===== config.mk =====
export PLATFORM = asap7
export DESIGN_NAME = lcd_ctrl
export DESIGN_NICKNAME = d
export VERILOG_FILES = /design/src/rtl/lcd_ctrl.sv
export SDC_FILE = /design/constraint.sdc
export NUM_CORES = 1
export LEC_CHECK = 0
export BUFFER_PORTS_ARGS = -buffer_cell BUFx2_ASAP7_75t_R
export CORE_MARGIN = 0.75
export CORE_UTILIZATION = 65
export CORNER = TC
export DETAILED_ROUTE_END_ITERATION = 16
export PLACE_DENSITY = 0.89
export SKIP_LAST_GASP = 1
export SLEW_MARGIN = 10
export SYNTH_ARGS = -nofsm -noshare
export SYNTH_HDL_FRONTEND = slang
export SYNTH_SLANG_ARGS = --single-unit

===== constraint.sdc =====
# times in ps, capacitances in fF
create_clock -name clk -period 607 [get_ports clk]
set_input_delay 60.7 -clock clk [delete_from_list [all_inputs] [get_ports clk]]
set_output_delay 60.7 -clock clk [all_outputs]
set_load 5 [all_outputs]

===== src/rtl/lcd_ctrl.sv =====
// HD44780 character LCD controller, 8-bit write-only mode.
// Runs the power-on init sequence, then prints bytes from the decoder with automatic line wrapping.
module lcd_ctrl #(
    parameter int unsigned T_PWR = 1_080_000,
    parameter int unsigned T_EN  = 14,
    parameter int unsigned T_CMD = 1100,
    parameter int unsigned T_CLR = 44_000
) (
    input  logic       clk,
    input  logic       sys_rst,
    input  logic       strt,
    input  logic [7:0] lcd_data,
    output logic       lcd_done,
    output logic       busy,
    output logic       lcd_rs,
    output logic       lcd_rw,
    output logic       lcd_e,
    output logic [7:0] lcd_db
);

    localparam int unsigned T_MAX_A = (T_PWR > T_CLR) ? T_PWR : T_CLR;
    localparam int unsigned T_MAX_B = (T_CMD > T_EN) ? T_CMD : T_EN;
    localparam int unsigned T_MAX   = (T_MAX_A > T_MAX_B) ? T_MAX_A : T_MAX_B;
    localparam int          CW      = (T_MAX > 1) ? $clog2(T_MAX) : 1;

    localparam logic [CW-1:0] PWR_LAST = CW'(T_PWR - 1);
    localparam logic [CW-1:0] EN_LAST  = CW'(T_EN - 1);
    localparam logic [CW-1:0] CMD_LAST = CW'(T_CMD - 1);
    localparam logic [CW-1:0] CLR_LAST = CW'(T_CLR - 1);

    typedef enum logic [2:0] {
        PWR_WAIT,
        INIT,
        IDLE,
        SETUP,
        EN_HI,
        WAIT,
        DONE
    } state_t;

    state_t        state_q, state_d;
    logic [CW-1:0] cnt_q, cnt_d;
    logic          line_q, line_d;
    logic [4:0]    col_q, col_d;
    logic [7:0]    byte_q, byte_d;
    logic          rs_q, rs_d;
    logic [7:0]    db_q, db_d;
    logic          e_q, e_d;
    logic          done_q, done_d;
    logic          busy_q, busy_d;
    logic          clr_q, clr_d;
    logic          data_pend_q, data_pend_d;
    logic          in_init_q, in_init_d;
    logic [1:0]    init_idx_q, init_idx_d;

    logic [7:0]    addr_cmd;
    logic [CW-1:0] wait_last;

    function automatic logic [7:0] init_cmd(input logic [1:0] idx);
        case (idx)
            2'd0:    init_cmd = 8'h38;
            2'd1:    init_cmd = 8'h0C;
            2'd2:    init_cmd = 8'h06;
            default: init_cmd = 8'h01;
        endcase
    endfunction

    // DDRAM address of the start of the other line
    assign addr_cmd  = line_q ? 8'h80 : 8'hC0;
    assign wait_last = clr_q ? CLR_LAST : CMD_LAST;

    always_comb begin
        state_d     = state_q;
        cnt_d       = cnt_q;
        line_d      = line_q;
        col_d       = col_q;
        byte_d      = byte_q;
        rs_d        = rs_q;
        db_d        = db_q;
        clr_d       = clr_q;
        data_pend_d = data_pend_q;
        in_init_d   = in_init_q;
        init_idx_d  = init_idx_q;

        case (state_q)
            PWR_WAIT: begin
                if (cnt_q == PWR_LAST) begin
                    state_d = INIT;
                    cnt_d   = '0;
                end else begin
                    cnt_d = cnt_q + 1'b1;
                end
            end
            INIT: begin
                rs_d    = 1'b0;
                db_d    = init_cmd(init_idx_q);
                clr_d   = (init_idx_q == 2'd3);
                state_d = SETUP;
            end
            IDLE: begin
                if (strt) begin
                    byte_d      = lcd_data;
                    state_d     = SETUP;
                    data_pend_d = 1'b0;
                    clr_d       = 1'b0;
                    rs_d        = 1'b0;
                    if (lcd_data == 8'h0A) begin
                        db_d   = addr_cmd;
                        line_d = ~line_q;
                        col_d  = 5'd0;
                    end else if (lcd_data == 8'h0C) begin
                        db_d   = 8'h01;
                        clr_d  = 1'b1;
                        line_d = 1'b0;
                        col_d  = 5'd0;
                    end else if (col_q == 5'd16) begin
                        // Wrap: address command first, the character follows after its wait
                        db_d        = addr_cmd;
                        line_d      = ~line_q;
                        col_d       = 5'd1;
                        data_pend_d = 1'b1;
                    end else begin
                        rs_d  = 1'b1;
                        db_d  = lcd_data;
                        col_d = col_q + 5'd1;
                    end
                end
            end
            SETUP: begin
                state_d = EN_HI;
                cnt_d   = '0;
            end
            EN_HI: begin
                if (cnt_q == EN_LAST) begin
                    state_d = WAIT;
                    cnt_d   = '0;
                end else begin
                    cnt_d = cnt_q + 1'b1;
                end
            end
            WAIT: begin
                if (cnt_q == wait_last) begin
                    cnt_d = '0;
                    if (in_init_q) begin
                        if (init_idx_q == 2'd3) begin
                            in_init_d = 1'b0;
                            state_d   = IDLE;
                            line_d    = 1'b0;
                            col_d     = 5'd0;
                        end else begin
                            init_idx_d = init_idx_q + 2'd1;
                            state_d    = INIT;
                        end
                    end else if (data_pend_q) begin
                        data_pend_d = 1'b0;
                        rs_d        = 1'b1;
                        db_d        = byte_q;
                        clr_d       = 1'b0;
                        state_d     = SETUP;
                    end else begin
                        state_d = DONE;
                    end
                end else begin
                    cnt_d = cnt_q + 1'b1;
                end
            end
            DONE: begin
                state_d = IDLE;
            end
            default: begin
                state_d = PWR_WAIT;
            end
        endcase
    end

    // Outputs are decoded from the next state so they line up with state_q without glitches
    always_comb begin
        e_d    = (state_d == EN_HI);
        done_d = (state_d == DONE);
        busy_d = (state_d != IDLE);
    end

    always_ff @(posedge clk or negedge sys_rst) begin
        if (!sys_rst) begin
            state_q     <= PWR_WAIT;
            cnt_q       <= '0;
            line_q      <= 1'b0;
            col_q       <= 5'd0;
            byte_q      <= 8'h00;
            rs_q        <= 1'b0;
            db_q        <= 8'h00;
            e_q         <= 1'b0;
            done_q      <= 1'b0;
            busy_q      <= 1'b1;
            clr_q       <= 1'b0;
            data_pend_q <= 1'b0;
            in_init_q   <= 1'b1;
            init_idx_q  <= 2'd0;
        end else begin
            state_q     <= state_d;
            cnt_q       <= cnt_d;
            line_q      <= line_d;
            col_q       <= col_d;
            byte_q      <= byte_d;
            rs_q        <= rs_d;
            db_q        <= db_d;
            e_q         <= e_d;
            done_q      <= done_d;
            busy_q      <= busy_d;
            clr_q       <= clr_d;
            data_pend_q <= data_pend_d;
            in_init_q   <= in_init_d;
            init_idx_q  <= init_idx_d;
        end
    end

    assign lcd_done = done_q;
    assign busy     = busy_q;
    assign lcd_rs   = rs_q;
    assign lcd_rw   = 1'b0;
    assign lcd_e    = e_q;
    assign lcd_db   = db_q;

endmodule


After elaboration in Yosys (flattened, before gate mapping)
Cells that the tools add are included.

word-level totals
  bits in registers = 55
  output and inout bits = 13
  logic and storage cells = 119

cells by class
  add/subtract/negate cells = 3
  equality and inequality tests = 25
  muxes and demuxes = 63
  bitwise logic cells = 2
  reduce and logical (&&, ||, !) cells = 12

operators with widths
  cell                                                              number
  21-bit one-hot mux with 4 select lines                            1
  21-bit 2-to-1 mux                                                 3
  8-bit 2-to-1 mux                                                  7
  5-bit 2-to-1 mux                                                  7
  1-bit 2-to-1 mux                                                  28
  8-bit one-hot mux with 3 select lines                             1
  21-bit by 1-bit adder with 21-bit output, second input constant   1
  21-bit by 16-bit == test with 1-bit output                        1
  21-bit == test, second input constant                             1
  21-bit by 4-bit == test with 1-bit output, second input constant  1
  3-bit one-hot mux with 7 select lines                             1
  3-bit 2-to-1 mux                                                  6
  6-bit one-hot mux with 3 select lines                             1
  8-bit by 4-bit == test with 1-bit output, second input constant   2
  16-bit 2-to-1 mux                                                 1
  3-bit == test, second input constant                              5
  2-bit != test, second input constant                              6
  5-bit one-hot mux with 2 select lines                             1
  5-bit AND reduction                                               2
  4-bit AND reduction                                               2
  7-bit 2-to-1 mux                                                  1
  3-bit by 2-bit == test with 1-bit output, second input constant   2
  1-bit one-hot mux with 3 select lines                             2
  6-bit AND reduction                                               1
  17 further kinds                                                  21

Depth between registers and ports, before layout
Gate-level depths: netlist of the first run.

  depth in word-level cells = 6
  depth in mapped cells = 8
  mapped depth without buffers = 7

Worst setup path before layout of the first run
Ideal clock, no wire load.

  path kind = register -> register
  start = register state_q[2]
  end = register cnt_q[12]
  setup time = 18.8 ps
  arrival = 299.0 ps
  data required time = 588.2 ps
  setup slack = 289.2 ps
  stages on the path, launching flop included = 9
  path buffers = 2
  clock period less this slack = 317.8 ps
  cells stage by stage = DFFASRHQNx1 > BUFx2 > INVx1 > OR3x1 > OA211x2 > BUFx3 > OR4x1 > XOR2x2 > AND2x2

on the way
  word-level cells in the longest chain between the ends = 2
  elaborated cells on any way between the ends = 6
  those cells by class = eq/ne: 3; mux: 1; reduce/logical: 2

ends and longest elaborated chain
  what                                                                                 line  RTL
  start: declaration                                                                   41    state_t state_q, state_d;
  start signal: assignment                                                             200   state_q <= state_d;
  3-bit == test (tied with other cells)                                                85    case (state_q)
  21-bit one-hot mux with 4 select lines / 4-bit nonzero test (equally long branches)  --
  end signal: assignment                                                               201   cnt_q <= cnt_d;
  end: declaration                                                                     42    logic [CW-1:0] cnt_q, cnt_d;

Parallel ways exist; a longest one is shown, timed or not.
A chain may end at the register's enable or synchronous reset.

Worst setup path in the final report of the first run
  start = register state_q[0]
  end = register cnt_q[7]

The elaborated chain is that of the path after synthesis.

==> results_dict.tcl, run 1 <==
set metrics [dict create \
    outcome "completed" \
    grtUsageTotal 0.105 \
    final_cell_mix "55 x DFFASRHQNx1, 55 x TIEHIx1, 45 x INVx1, 29 x NAND2x1, 28 x BUFx2" \
    hpwl_um 662 \
    hold_buffers 0 \
    synth_comb_area_leader "simple AND/OR/NAND/NOR gates" \
    critPathMaxFanout 20 \
    r2r-end "cnt_q[7]$_DFFE_PN0P_" \
    synth.distinct_cells 36 \
    crit_buf_inv 1 \
    crit_slowest_cell "DFFASRHQNx1" \
    yosysTopAreaCellShare 0.409 \
    wl_per_cell_um 1.79 \
    yosys_warnings 1 \
    insertion_delay_ps 60 \
    die_h_um 10.4 \
    routed_wl_um 891 \
    clock_path_buffers 2 \
    r2r_cells 5 \
    m3WireLength_um 449 \
    skew_ps 7.20 \
    hp-class "in2reg" \
    min_from "lcd_data[7]" \
    rows 32 \
    post_cts_resize_count 0 \
    m2_length_um 324 \
    synth-xor-area-share 0.0315 \
    numCtsBuffers 5 \
    ir_drop_mv 1.01 \
    io_buffer_count 22 \
    syn-cell-area_um2 51.0 \
    report.final.slew_viol_count 0 \
    setup_tns_ps 0 \
    antenna_cells 0 \
    ff2ff_setup_slack_ps 209 \
    wl_m4_um 97 \
    first_pass_iters 4 \
    synth_area_leaders "DFFASRHQNx1 41%, NAND2x1 5.0%, AND2x2 4.1%, AND3x1 4.1%, INVx1 3.9%" \
    grt_first_pass_wirelength_um 1500 \
    fillers 382 \
    fin_hold_ws_ps 22.2 \
    finalCritPeriodShare 0.656 \
    h-tree-depth 2 \
    synth-simple-area-share 0.306 \
    place_congestion 0.606 \
    crit_arrival_ps 441 \
    end_kind "flip-flop" \
    grt_pass1_vias 3312 \
    hold_depth 2 \
    slowest_delay_ps 94 \
    period_minus_slack_ps 398 \
    first_iter_violations 90 \
    cts_tree "done" \
    cts_setup_buffers 0 \
    clock-root-buffer "BUFx2" \
    path_delay_family "simple AND/OR/NAND/NOR gates" \
    hold_end "byte_q[7]$_DFFE_PN0P_" \
    avgSynthCellArea_um2 0.136 \
    core_area_um2 76.0 \
    crit_chain "INVx1 -> AND3x1 -> AOI221x1 -> NOR2x1 -> AND3x1" \
    required_ps 649 \
    p_per_area_nw_per_um2 2240 \
    cts_sinks 55 \
    synthToLayoutAreaGrowth_pct 8.15 \
    grt_setup_unrepaired "false" \
    synth-seq-area-share 0.409 \
    yosysTopAreaCell "DFFASRHQNx1" \
    finalSetupViolCount 0 \
    p_leak_nw 44.0 \
    grt_start_max_net_pins 56 \
    drcViolationCount 0 \
    vias_per_cell 7.38 \
    antenna_left 0 \
    crit_top_cell "AND3x1" \
    relSlewSlack 0.270 \
    drive_gt1_frac 0.233 \
    num_vias 3669 \
    startpoint_type "flip-flop" \
    initial_utilization 0.670 \
    drv_cap 0 \
    syn_inst 376 \
    clkSlewWorstSetupHoldPaths_ps 47 \
    worst_slew_pin_slew_ps 234 \
    die_width_um 10.4 \
    r2r-start "state_q[0]$_DFF_PN0_" \
    grt-ovfl-total 0 \
    worst-setup-path-type "reg2reg" \
    die_area_um2 107 \
    timing_hold_violations_final 0 \
    synth_seq_cells 55 \
    yosys.area_share.adder 0 \
    synth-compound-area-share 0.165 \
    path_depth 5 \
    nets 443 \
    fmaxAchievable_mhz 2510 \
    io-pin-count 24 \
]
-- synthesized netlist by cell type (all sizes together) --
master and number:
NAND3 1, XNOR2 5, DFFASRHQN 55, NOR2 14, AND5 3, AOI221 2
AO222 2, OR5 11, BUF 27, AO221 5, AO31 1, AO32 5
AND4 9, OA211 5, AOI22 2, AO22 1, AOI21 3, NAND2 29
OA21 11, OR4 15, AND3 24, TIEHI 1, OAI21 10, NOR3 3
OR3 20, OR2 13, TIELO 1, INV 46, OA31 3, AND2 24
AO21 19, XOR2 5, OA33 1
-- cells by family (layout without fill, tap and decap cells) --
kind of cell | count (synthesis) | in the layout
AND/OR/NAND/NOR | 166 | 166
buffers and inverters | 73 | 76
AO/OA/AOI/OAI | 70 | 70
flip-flops | 55 | 55
XOR/XNOR | 10 | 10
other | 2 | 56
-- power by group --
part / total [mW] / internal (mW) / leakage, nW / switching (mW)
combinational: 0.00796 / 0.00156 / 34.7 / 0.00637
sequential: 0.0642 / 0.0642 / 8.53 / 0
clock: 0.0510 / 0.0178 / 0.819 / 0.0332
total: 0.123 / 0.0836 / 44.0 / 0.0396
-- per-stage QoR --
stage	area, um^2	cells	worst slack, ps	power (mW)	util
floorplan	53.3	430	289	0.0707	-
CTS	55.1	497	213	0.123	0.725
detailed placement	54.4	489	215	0.0747	0.715
global route	55.1	497	197	0.128	0.725
global placement	54.4	489	223	0.0746	0.715
finish	55.1	497	209	0.123	0.725
-- final cells by class --
| type | instances | area, um^2 | share of cell area |
|---|---|---|---|
| multi-input combinational | 246 | 25.6 | 0.464 |
| sequential | 55 | 20.8 | 0.378 |
| tie | 56 | 2.45 | 0.0444 |
| inverter | 46 | 2.03 | 0.0368 |
| tap | 64 | 1.87 | 0.0339 |
| timing repair buffer | 22 | 1.60 | 0.0291 |
| clock buffer | 7 | 0.642 | 0.0116 |
| clock inverter | 1 | 0.0875 | 0.00159 |
-- worst reg2reg max path, stage by stage (launching register included) --
cell and delay (ps):
DFFASRHQNx1 94, INVx1 34, AND3x1 73, AOI221x1 57, NOR2x1 75, AND3x1 49
-- state kept, by name, summed over array words and instances, names as in the netlist --
signal       flops
col_q            5
lcd_done         1
byte_q           8
lcd_db           8
clr_q            1
line_q           1
init_idx_q       2
lcd_e            1
in_init_q        1
cnt_q           21
busy             1
data_pend_q      1
lcd_rs           1
state_q          3
-- metal layers --
layer  up-vias  part of all wire  GRT usage
M7           -                 0          0
M6           0                 0          0
M5           0             0.022     0.0256
M4          25              0.11     0.0197
M3         255              0.50      0.216
M2        2028              0.36      0.251
M1        1361                 -          -
-- worst max-delay path by stage --
| stage | start | endpoint | slack (ps) |
|---|---|---|---|
| 2_1_floorplan | state_q[2]$_DFF_PN0_ | cnt_q[12]$_DFFE_PN0P_ | 289 |
| 4_1_cts | cnt_q[7]$_DFFE_PN0P_ | cnt_q[13]$_DFFE_PN0P_ | 213 |
| 5_1_grt | state_q[0]$_DFF_PN0_ | cnt_q[7]$_DFFE_PN0P_ | 197 |
| 3_5_place_dp | cnt_q[7]$_DFFE_PN0P_ | cnt_q[13]$_DFFE_PN0P_ | 215 |
| 6_report | state_q[0]$_DFF_PN0_ | cnt_q[7]$_DFFE_PN0P_ | 209 |
| 3_3_place_gp | cnt_q[7]$_DFFE_PN0P_ | cnt_q[13]$_DFFE_PN0P_ | 223 |
Power figures use the tool's default switching activity.
==> run 2: changes to the inputs <==
--- a/config.mk
+++ b/config.mk
@@ -7,10 +7,10 @@
 export LEC_CHECK = 0
 export BUFFER_PORTS_ARGS = -buffer_cell BUFx2_ASAP7_75t_R
 export CORE_MARGIN = 0.75
-export CORE_UTILIZATION = 65
+export CORE_UTILIZATION = 55
 export CORNER = TC
 export DETAILED_ROUTE_END_ITERATION = 16
-export PLACE_DENSITY = 0.89
+export PLACE_DENSITY = 0.81
 export SKIP_LAST_GASP = 1
 export SLEW_MARGIN = 10
 export SYNTH_ARGS = -nofsm -noshare
==> constraint.sdc (replaced) <==
# times in ps, capacitances in fF
create_clock -name clk -period 330 [get_ports clk]
set_input_delay 33 -clock clk [delete_from_list [all_inputs] [get_ports clk]]
set_output_delay 33 -clock clk [all_outputs]
set_load 5 [all_outputs]
==> results_dict.tcl, run 2 (synthesis results as in run 1) <==
set metrics [dict create \
    outcome "complete, but fails checks" \
    violations "hold timing, setup timing" \
    grt_setup_unrepaired "true" \
    dp_cells 539 \
    setup_ws_ps -1.95 \
    regMostFlops "cnt_q" \
    wl_per_cell_um 1.75 \
    first_pass_iters 4 \
    p_per_area_nw_per_um2 3730 \
    p_leak_nw 58.5 \
    hpwl_um 733 \
    antenna_cells 0 \
    fin_hold_ws_ps -0.464 \
    routed_wl_um 996 \
    ir_drop_mv 2.01 \
    grtUsageTotal 0.0986 \
    io-pin-count 24 \
    required_ps 391 \
    m3WireLength_um 508 \
    dp_worst_setup_slack_ps 7.55 \
    setup_tns_ps -1.95 \
    die_width_um 11.1 \
    clock-root-buffer "BUFx2" \
    finish.instance_area_um2 61.6 \
    synthToLayoutAreaGrowth_pct 20.9 \
    final_cell_mix "55 x DFFASRHQNx1, 55 x TIEHIx1, 55 x BUFx3, 45 x INVx1, 31 x BUFx2" \
    use_m4 0.0177 \
    num_vias 3984 \
    nets 508 \
    antenna_left 0 \
    grt_first_pass_wirelength_um 1620 \
    core_area_um2 90.8 \
    gr-max-usage-layer "M2" \
    drv_cap 0 \
    initial_utilization 0.561 \
    first_iter_violations 126 \
    worst-setup-path-type "reg2reg" \
    skew_ps 9.27 \
    finalCritPeriodShare 1.01 \
    drive_gt1_frac 0.341 \
    timing_hold_violations_final 2 \
    h-tree-depth 2 \
    crit_arrival_ps 393 \
    largest_reg_flops 21 \
    startpoint_type "flip-flop" \
    worst_slew_pin_slew_ps 146 \
    wl_m4_um 114 \
    insertion_delay_ps 63 \
    report.final.slew_viol_count 0 \
    grtUsagem2 0.235 \
    grt_pass1_vias 3605 \
    dpl-instance-area_um2 58.6 \
    fin_cells 568 \
    clkSlewWorstSetupHoldPaths_ps 54 \
    grt_start_max_net_pins 33 \
    cts_sinks 55 \
    end_kind "flip-flop" \
    hp-class "in2async" \
    die_area_um2 124 \
    vias_per_cell 7.01 \
    power.total_mw 0.230 \
    relSlewSlack 0.543 \
    m2_length_um 350 \
    die_h_um 11.1 \
    period_minus_slack_ps 332 \
    clock_path_buffers 2 \
    numCtsBuffers 5 \
    grt_use_m3 0.209 \
    cts_tree "done" \
    place_congestion 0.576 \
    critPathMaxFanout 7 \
    finalSetupViolCount 1 \
    io_buffer_count 22 \
    grt-ovfl-total 0 \
    drcViolationCount 0 \
    fmaxAchievable_mhz 3010 \
    rows 35 \
    finish.utilization 0.678 \
]
run 2: cell count changes in the layout (fill, tap and decap cells not counted), sizes merged:
cell   delta
INV       +1
OA211     +1
BUF      +63
run 2: where the power goes:
part           switching, mW  leakage [nW]  internal (mW)
registers                  0          8.53          0.118
logic                 0.0120          49.2        0.00370
clock network         0.0664         0.810         0.0294
total                 0.0784          58.5          0.151
run 2: critical path: stages (launching register included):
cell and delay (ps):
DFFASRHQNx1 76, BUFx6f 24, BUFx4f 18, NAND2x1 8, OR5x1 46, OR4x1 45
AOI221x1 29, NOR2x1 29, BUFx3 31, AND2x2 23
run 2: final timing paths:
| path | start | endpoint | slack (ps) | cells past startpoint |
|---|---|---|---|---|
| max in group asynchronous | sys_rst | data_pend_q$_DFFE_PN0P_ | 224 | 3 |
| min | sys_rst | byte_q[5]$_DFFE_PN0P_ | -0.5 | 2 |
| min reg2reg | lcd_rs$_DFFE_PN0P_ | lcd_rs$_DFFE_PN0P_ | 57 | 1 |
| max | cnt_q[4]$_DFFE_PN0P_ | cnt_q[10]$_DFFE_PN0P_ | -2 | 9 |
| max reg2reg | cnt_q[4]$_DFFE_PN0P_ | cnt_q[10]$_DFFE_PN0P_ | -2 | 9 |
| min in group clk | lcd_data[3] | byte_q[3]$_DFFE_PN0P_ | 1 | 3 |
run 2: area by class of cell:
class | count | area (um^2)
clock buffer | 6 | 0.539
clock inverter | 2 | 0.190
fill | 450 | 29.2
inverter | 46 | 2.03
multi-input combinational | 247 | 26.1
sequential | 55 | 20.8
tap | 70 | 2.04
tie | 56 | 2.45
timing repair buffer | 86 | 7.41
run 2: timing repair:
action	CTS	global route
hold endpoints to repair	30	2
gates cloned	0	1
setup buffers	4	12
hold buffers	2	2
gates resized for setup	0	8
pin swaps	0	15
setup endpoints to repair	3	21
run 2: routing by layer:
| metal | vias up | share of wire |
|---|---|---|
| M1 | 1494 | - |
| M2 | 2174 | 0.35 |
| M3 | 291 | 0.51 |
| M4 | 25 | 0.11 |
| M5 | 0 | 0.022 |
| M6 | 0 | 0 |
| M7 | - | 0 |
==> run 3: changes to the inputs <==
--- a/config.mk
+++ b/config.mk
@@ -7,10 +7,12 @@
 export LEC_CHECK = 0
 export BUFFER_PORTS_ARGS = -buffer_cell BUFx2_ASAP7_75t_R
 export CORE_MARGIN = 0.75
-export CORE_UTILIZATION = 55
+export CORE_UTILIZATION = 40
 export CORNER = TC
+export CTS_BUF_LIST = BUFx4_ASAP7_75t_R BUFx8_ASAP7_75t_R BUFx16f_ASAP7_75t_R
 export DETAILED_ROUTE_END_ITERATION = 16
-export PLACE_DENSITY = 0.81
+export PLACE_DENSITY = 0.64
+export REMOVE_ABC_BUFFERS = 1
 export SKIP_LAST_GASP = 1
 export SLEW_MARGIN = 10
 export SYNTH_ARGS = -nofsm -noshare
==> results_dict.tcl, run 3 (synthesis results as in run 1) <==
set metrics [dict create \
    outcome "completed" \
    core_area_um2 124 \
    crit_top_cell "OA31x2" \
    grt-ovfl-total 0 \
    grt_start_max_net_pins 32 \
    die_area_um2 163 \
    required_ps 376 \
    m3WireLength_um 537 \
    io-pin-count 24 \
    crit_chain "BUFx6f -> OR4x1 -> OA31x2 -> OR5x1 -> OA31x2 -> BUFx12f -> NAND2x1 -> OA21x2" \
    clock_path_buffers 2 \
    num_vias 3800 \
    end_kind "flip-flop" \
    dp_cells 551 \
    final-seq-area_um2 20.8 \
    drcViolationCount 0 \
    h-tree-depth 2 \
    slowest_delay_ps 74 \
    skew_ps 4.75 \
    drive_gt1_frac 0.329 \
    die_width_um 12.8 \
    finalCritPeriodShare 0.992 \
    insertion_delay_ps 61 \
    r2r-end "clr_q$_DFFE_PN0P_" \
    hp-class "in2async" \
    antenna_cells 0 \
    timing_hold_violations_final 0 \
    first_pass_iters 2 \
    crit_slowest_cell "DFFASRHQNx1" \
    fmaxAchievable_mhz 3060 \
    place_congestion 0.526 \
    startpoint_type "flip-flop" \
    vias_per_cell 6.59 \
    wl_m4_um 69 \
    period_minus_slack_ps 327 \
    fin_cells 577 \
    fin_hold_ws_ps 3.31 \
    hpwl_um 753 \
    io_buffer_count 22 \
    routed_wl_um 997 \
    path_delay_family "simple AND/OR/NAND/NOR gates" \
    grt_first_pass_wirelength_um 1630 \
    relSlewSlack 0.507 \
    grt_setup_unrepaired "true" \
    ir_drop_mv 3.26 \
    worst-setup-path-type "reg2reg" \
    numCtsBuffers 5 \
    clkSlewWorstSetupHoldPaths_ps 30 \
    final_cell_mix "55 x DFFASRHQNx1, 55 x TIEHIx1, 51 x BUFx3, 45 x INVx1, 29 x NAND2x1" \
    r2r_cells 8 \
    p_per_area_nw_per_um2 3780 \
    synthToLayoutAreaGrowth_pct 21.2 \
    antenna_left 0 \
    multi_input_area_um2 25.7 \
    initial_utilization 0.410 \
    die_h_um 12.8 \
    r2r-start "cnt_q[4]$_DFFE_PN0P_" \
    critPathMaxFanout 10 \
    crit_arrival_ps 374 \
    crit_buf_inv 2 \
    nets 505 \
    worst_slew_pin_slew_ps 158 \
    finalSetupViolCount 0 \
    m2_length_um 373 \
    rows 41 \
    regMostFlops "cnt_q" \
    drv_cap 0 \
    p_leak_nw 58.7 \
    grt_pass1_vias 3546 \
    finish.instance_area_um2 61.8 \
    cts_tree "done" \
    fillers 645 \
    finish.utilization 0.497 \
    grtUsageTotal 0.0773 \
    ff2ff_setup_slack_ps 3 \
    wl_per_cell_um 1.73 \
    cts_sinks 55 \
    dpl-instance-area_um2 59.1 \
    first_iter_violations 100 \
    report.final.slew_viol_count 0 \
    power.total_mw 0.233 \
    largest_reg_flops 21 \
    clock-root-buffer "BUFx4" \
]
==> run 3: cell count changes in the layout (fill, tap and decap cells not counted), sizes merged <==
cell and change:
BUF -2, OA211 -1
==> run 3: through the flow <==
step                worst slack [ps]  TNS [ps]
floorplan                      -29.6      -213
global placement                7.19         0
detailed placement              4.25         0
CTS                             3.01         0
global route                   -7.44     -63.7
finish                          2.78         0
==> run 3: where the power goes <==
| part | total [mW] | internal, mW | switching (mW) |
|---|---|---|---|
| registers | 0.119 | 0.119 | 0 |
| clock network | 0.0987 | 0.0353 | 0.0634 |
| logic | 0.0159 | 0.00386 | 0.0120 |
| total | 0.233 | 0.158 | 0.0754 |
==> run 3: cell type report <==
cell class | instances | area share
clock buffers | 6 | 0.00991
well taps | 82 | 0.0387
tie cells | 56 | 0.0397
repair buffers | 84 | 0.123
flip-flops and latches | 55 | 0.338
inverters | 46 | 0.0328
multi-input cells | 246 | 0.416
clock inverters | 2 | 0.00236
==> run 3: metal layers <==
metal | share of wire | track usage
M7 | 0 | 0
M5 | 0.016 | 0.0158
M6 | 0 | 0
M3 | 0.54 | 0.171
M2 | 0.37 | 0.168
M4 | 0.069 | 0.0200
==> run 3: repair_timing <==
item / in CTS / in global routing
gates resized for setup: 0 / 4
cloned: 0 / 1
endpoints found under the hold margin: 28 / 0
setup buffers: 1 / 14
hold buffers: 2 / 0
pin swaps: 0 / 6
endpoints found under the setup margin: 1 / 22
==> run 3: worst max-delay path by stage <==
stage,from,endpoint,cells past startpoint
4_1_cts,cnt_q[4]$_DFFE_PN0P_,clr_q$_DFFE_PN0P_,8
3_5_place_dp,cnt_q[7]$_DFFE_PN0P_,busy$_DFF_PN1_,8
2_1_floorplan,cnt_q[7]$_DFFE_PN0P_,cnt_q[13]$_DFFE_PN0P_,6
5_1_grt,cnt_q[4]$_DFFE_PN0P_,cnt_q[12]$_DFFE_PN0P_,8
3_3_place_gp,cnt_q[7]$_DFFE_PN0P_,busy$_DFF_PN1_,8
6_report,cnt_q[4]$_DFFE_PN0P_,clr_q$_DFFE_PN0P_,8
